$ cat config.mk
export PLATFORM = asap7
export DESIGN_NAME = regfile_arbiter
export DESIGN_NICKNAME = d
export VERILOG_FILES = /design/src/rtl/regfile_arbiter.sv
export SDC_FILE = /design/constraint.sdc
export NUM_CORES = 1
export LEC_CHECK = 0
export BUFFER_PORTS_ARGS = -buffer_cell BUFx2_ASAP7_75t_R
export CORE_MARGIN = 1
export CORE_UTILIZATION = 62
export CORNER = TC
export DETAILED_ROUTE_END_ITERATION = 10
export PLACE_DENSITY = 0.82
export SLEW_MARGIN = 20
export SYNTH_ARGS = -nofsm -noshare
export SYNTH_HDL_FRONTEND = slang
export SYNTH_SLANG_ARGS = --single-unit
$ cat constraint.sdc
# times in ps, capacitances in fF
create_clock -name clk -period 1470 [get_ports clk]
set_clock_uncertainty 10 [all_clocks]
set_input_delay 147 -clock clk [delete_from_list [all_inputs] [get_ports clk]]
set_output_delay 147 -clock clk [all_outputs]
set_load 0.5 [all_outputs]
$ cat src/rtl/regfile_arbiter.sv
// Round-robin sequencer granting NREQ requesters single-word access to a shared 2^ADDR_W x DATA_W register array.
// Optional MEM_ARB_LOCK_EN adds a per-requester lock input that lets the current winner keep the array.
module regfile_arbiter #(
  parameter int NREQ   = 4,
  parameter int ADDR_W = 5,
  parameter int DATA_W = 8
) (
  input  logic                     clk,
  input  logic                     rst,
  input  logic [NREQ-1:0]          req,
  input  logic [NREQ-1:0]          we,
  input  logic [NREQ*ADDR_W-1:0]   addr,
  input  logic [NREQ*DATA_W-1:0]   wdata,
`ifdef MEM_ARB_LOCK_EN
  input  logic [NREQ-1:0]          lock,
`endif
  output logic [NREQ-1:0]          gnt,
  output logic [NREQ-1:0]          ack,
  output logic [DATA_W-1:0]        rdata,
  output logic                     busy
);

  localparam int IDX_W = $clog2(NREQ);
  localparam int DEPTH = 1 << ADDR_W;

  typedef enum logic [1:0] {IDLE, ACCESS, RESP} state_t;

  state_t             state_q, state_d;
  logic [IDX_W-1:0]   last_q, last_d;
  logic [IDX_W-1:0]   win_q, win_d;
  logic               we_q, we_d;
  logic [ADDR_W-1:0]  addr_q, addr_d;
  logic [DATA_W-1:0]  wdata_q, wdata_d;
  logic [NREQ-1:0]    gnt_q, gnt_d;
  logic [NREQ-1:0]    ack_q, ack_d;
  logic [DATA_W-1:0]  rdata_q, rdata_d;
  logic               lockHold_q, lockHold_d;
  logic [DATA_W-1:0]  mem_q [DEPTH];
  logic               memWr;

  logic [IDX_W-1:0]   pick;
  logic               pickValid;
  logic [IDX_W:0]     rrIdx;

  logic [ADDR_W-1:0]  addrArr  [NREQ];
  logic [DATA_W-1:0]  wdataArr [NREQ];

  for (genvar g = 0; g < NREQ; g++) begin : g_unpack
    assign addrArr[g]  = addr[g*ADDR_W +: ADDR_W];
    assign wdataArr[g] = wdata[g*DATA_W +: DATA_W];
  end

  // Descending scan so the requester closest after last is the final (winning) assignment.
  always_comb begin
    pick      = last_q;
    pickValid = 1'b0;
    rrIdx     = '0;
    for (int i = NREQ; i >= 1; i--) begin
      rrIdx = {1'b0, last_q} + (IDX_W+1)'(i);
      if (rrIdx >= (IDX_W+1)'(NREQ)) rrIdx = rrIdx - (IDX_W+1)'(NREQ);
      if (req[rrIdx[IDX_W-1:0]]) begin
        pick      = rrIdx[IDX_W-1:0];
        pickValid = 1'b1;
      end
    end
`ifdef MEM_ARB_LOCK_EN
    if (lockHold_q && req[win_q]) begin
      pick      = win_q;
      pickValid = 1'b1;
    end
`endif
  end

  always_comb begin
    state_d    = state_q;
    last_d     = last_q;
    win_d      = win_q;
    we_d       = we_q;
    addr_d     = addr_q;
    wdata_d    = wdata_q;
    gnt_d      = '0;
    ack_d      = '0;
    rdata_d    = rdata_q;
    lockHold_d = 1'b0;
    memWr      = 1'b0;
    unique case (state_q)
      IDLE: begin
        if (pickValid) begin
          state_d     = ACCESS;
          win_d       = pick;
          we_d        = we[pick];
          addr_d      = addrArr[pick];
          wdata_d     = wdataArr[pick];
          gnt_d[pick] = 1'b1;
        end
      end
      ACCESS: begin
        state_d      = RESP;
        ack_d[win_q] = 1'b1;
        if (we_q) memWr = 1'b1;
        else      rdata_d = mem_q[addr_q];
      end
      RESP: begin
        state_d = IDLE;
        // Re-recording the same winner keeps rotation anchored during a lock chain.
        last_d  = win_q;
`ifdef MEM_ARB_LOCK_EN
        lockHold_d = lock[win_q];
`endif
      end
      default: state_d = IDLE;
    endcase
  end

  always_ff @(posedge clk or posedge rst) begin
    if (rst) begin
      state_q    <= IDLE;
      last_q     <= IDX_W'(NREQ-1);
      win_q      <= '0;
      we_q       <= 1'b0;
      addr_q     <= '0;
      wdata_q    <= '0;
      gnt_q      <= '0;
      ack_q      <= '0;
      rdata_q    <= '0;
      lockHold_q <= 1'b0;
    end else begin
      state_q    <= state_d;
      last_q     <= last_d;
      win_q      <= win_d;
      we_q       <= we_d;
      addr_q     <= addr_d;
      wdata_q    <= wdata_d;
      gnt_q      <= gnt_d;
      ack_q      <= ack_d;
      rdata_q    <= rdata_d;
      lockHold_q <= lockHold_d;
    end
  end

  always_ff @(posedge clk or posedge rst) begin
    if (rst) begin
      for (int i = 0; i < DEPTH; i++) mem_q[i] <= '0;
    end else if (memWr) begin
      mem_q[addr_q] <= wdata_q;
    end
  end

  assign gnt   = gnt_q;
  assign ack   = ack_q;
  assign rdata = rdata_q;
  assign busy  = (state_q != IDLE);

endmodule

==> results.sh <==
export IMPL_status="finished clean"
export IMPL_cp_arrival_ps=586
export IMPL_cp_slowest_cell="OR4x1"
export IMPL_dieWidth_um=21.36
export IMPL_rsz0062_at_grt="false"
export IMPL_syn_cell_area_um2=232.3
export IMPL_diodes=0
export IMPL_fin_hold_ws_ps=46.74
export IMPL_switchingPower_w=0.0004063
export IMPL_cts_buffers=37
export IMPL_synthArstFlopShare_pct=100.0
export IMPL_post_cts_setup_buffers=0
export IMPL_synthCells=1645
export IMPL_cp_slowest_stage_delay_ps=115
export IMPL_yosysUniqueCellTypes=32
export IMPL_min_path_type="reg -> reg"
export IMPL_tritoncts="built"
export IMPL_p_sw_share_pct=38.66
export IMPL_synthTopCellsByArea="DFFASRHQNx1 48%, OA21x2 12%, NAND2x1 9.9%"
export IMPL_p_seq_share_pct=35.6
export IMPL_avgSynthCellArea_um2=0.1412
export IMPL_post_cts_resized=0
export IMPL_worstSetupPathType="reg -> reg"
export IMPL_route_m3_wl_um=2582
export IMPL_track_usage_pct=13.47
export IMPL_num_io_pins=79
export IMPL_worst_pin_slew_ps=257.1
export IMPL_area_growth_pct=10.14
export IMPL_initial_core_util_pct=62.87
export IMPL_dpl_hpwl_um=3277
export IMPL_finalNetCount=2001
export IMPL_p_int_w=0.0006444
export IMPL_grt_max_degree=135
export IMPL_worstPathRequired_ps=1538
export IMPL_critical_path_cell_chain="BUFx6f, OR4x1, BUFx3, NOR2x1, NAND2x1, OA21x2"
export IMPL_clkPwrFrac_pct=18.0
export IMPL_root_buffer="BUFx4"
export IMPL_maxCapViolCount=0
export IMPL_share_comb_of_total_power_pct=46.4
export IMPL_drtIter0Drc=404
export IMPL_post_place_ws_ps=965.0
export IMPL_fmax_mhz=1928
export IMPL_wl_m2_um=1664
export IMPL_wl_um=5149
export IMPL_grt_first_pass_wirelength_um=7814
export IMPL_die_h_um=21.36
export IMPL_fin_crit_ps=518.6
export IMPL_die_area_um2=456.1
export IMPL_leakagePower_nw=182.2
export IMPL_endpoint_kind="flip-flop"
export IMPL_core_area_um2=369.6
export IMPL_ys_ff_latch=292
export IMPL_m4_length_um=766
export IMPL_htreeDepth=2
export IMPL_slew_viol_final=0
export IMPL_maxSlewHeadroom_pct=19.65
export IMPL_synth_flop_cell="DFFASRHQNx1"
export IMPL_drive_gt1_share_pct=33.81
export IMPL_cts_hold_buf=0
export IMPL_routed_via_density=7.801
export IMPL_first_pass_iters=5
export IMPL_vdd_drop_max_uv=1911
export IMPL_rows=71
export IMPL_gp_congestion=0.5814
export IMPL_synth_top_area_cell="DFFASRHQNx1"
export IMPL_grt_pass1_vias=14420
export IMPL_powerDensity_nw_per_um2=4107
export IMPL_final_cell_mix="292 x DFFASRHQNx1, 292 x TIEHIx1, 273 x OA21x2"
export IMPL_clkTransAtPathRegs_ps=16
export IMPL_synth_top_area_share_pct=47.64
export IMPL_drc=0
export IMPL_setup_tns_final_ps=0
export IMPL_finalCritPeriodShare_pct=35.28
export IMPL_cts_buffer_depth=3
export IMPL_start_kind="flip-flop"
export IMPL_wl_per_cell_um=2.448
export IMPL_vias=16410
export IMPL_worst_slack_ps=951.4
export IMPL_yosysWarnings=1
export IMPL_io_buffers=78
export IMPL_clock_sinks=292
export IMPL_hold_viol=0
export IMPL_setup_violations=0
export IMPL_gr_total_overflow=0
export IMPL_clk_latency_ps=99
export IMPL_ys_seq_area_share_pct=47.64
export IMPL_ant_nets=0
export IMPL_worst_path_max_fanout=124
## cell families after synthesis
group | after synthesis | synth area share, %
DFF | 292 | 47.64
other | 1 | 0.01883
AOI/OAI and AO/OA | 507 | 23.39
and+or+nand+nor | 557 | 21.27
buffers and inverters | 288 | 7.681
## worst max-delay path: cells and delay by family, from the launching register on
kind | cells | cell delay, ps
flip-flops | 1 | 79
AO/OA/AOI/OAI | 1 | 26
buffers and inverters | 2 | 137
AND/OR/NAND/NOR | 3 | 199
## through the flow
step                      cells  instance area (µm²)  util [%]  total power, W
after floorplan            1936                245.1         -       0.0007993
after global routing       2103                255.9     69.24        0.001081
after detailed placement   2038                245.5     66.44       0.0008544
after CTS                  2099                254.1     68.77        0.001041
final                      2103                255.9     69.24        0.001051
after global placement     2038                245.5     66.44       0.0008470
## area by class of cell
| class | count | area (µm²) |
|---|---|---|
| clock inverter | 1 | 0.08748 |
| sequential | 292 | 110.7 |
| timing repair buffer | 97 | 8.981 |
| clock buffer | 60 | 8.529 |
| fill | 1950 | 113.7 |
| inverter | 155 | 6.940 |
| tap | 142 | 4.141 |
| tie | 292 | 12.77 |
| multi-input combinational | 1064 | 103.8 |
## per-layer routing
layer / track usage [%] / share of wire (%)
M3: 27.73 / 50
M6: 0 / 0.019
M7: 0 / 0
M2: 32.24 / 32
M4: 3.147 / 15
M5: 2.993 / 2.6
## synth_stat cells, types with 26 or more instances
cell	number
AND2x2	76
AND3x1	29
AO21x1	48
AOI21x1	41
BUFx2	95
BUFx3	26
DFFASRHQNx1	292
INVx1	149
NAND2x1	263
NOR2x1	39
OA211x2	111
OA21x2	273
OR2x2	31
OR3x1	94
## worst paths after layout
check / from / end / slack, ps / cells after the start
hold / removal: mem_q[86] / mem_q[86] / 47 / 1
setup / recovery: addr_q[1] / mem_q[231] / 951 / 6
max in group asynchronous: rst / mem_q[194] / 1186 / 4
setup reg to reg: addr_q[1] / mem_q[231] / 951 / 6
min in group asynchronous: rst / mem_q[176] / 52 / 2
hold reg to reg: mem_q[86] / mem_q[86] / 47 / 1
## registers in the layout (all words and copies together), names as in the netlist
name / cells
rdata: 8
ack: 4
mem_q: 256
wdata_q: 8
state_q: 2
gnt: 4
win_q: 2
addr_q: 5
last_q: 2
we_q: 1
## power groups by stage
stage | clock (W) | sequential, W | combinational [W]
5_1_grt | 0.000198 | 0.000378 | 0.000506
3_5_place_dp | 0 | 0.000377 | 0.000478
4_1_cts | 0.000189 | 0.000373 | 0.000478
6_report | 0.000189 | 0.000374 | 0.000488
3_3_place_gp | 0 | 0.000376 | 0.000471
2_1_floorplan | 0 | 0.000367 | 0.000433
Note: power is estimated with default switching activity, not from simulation.
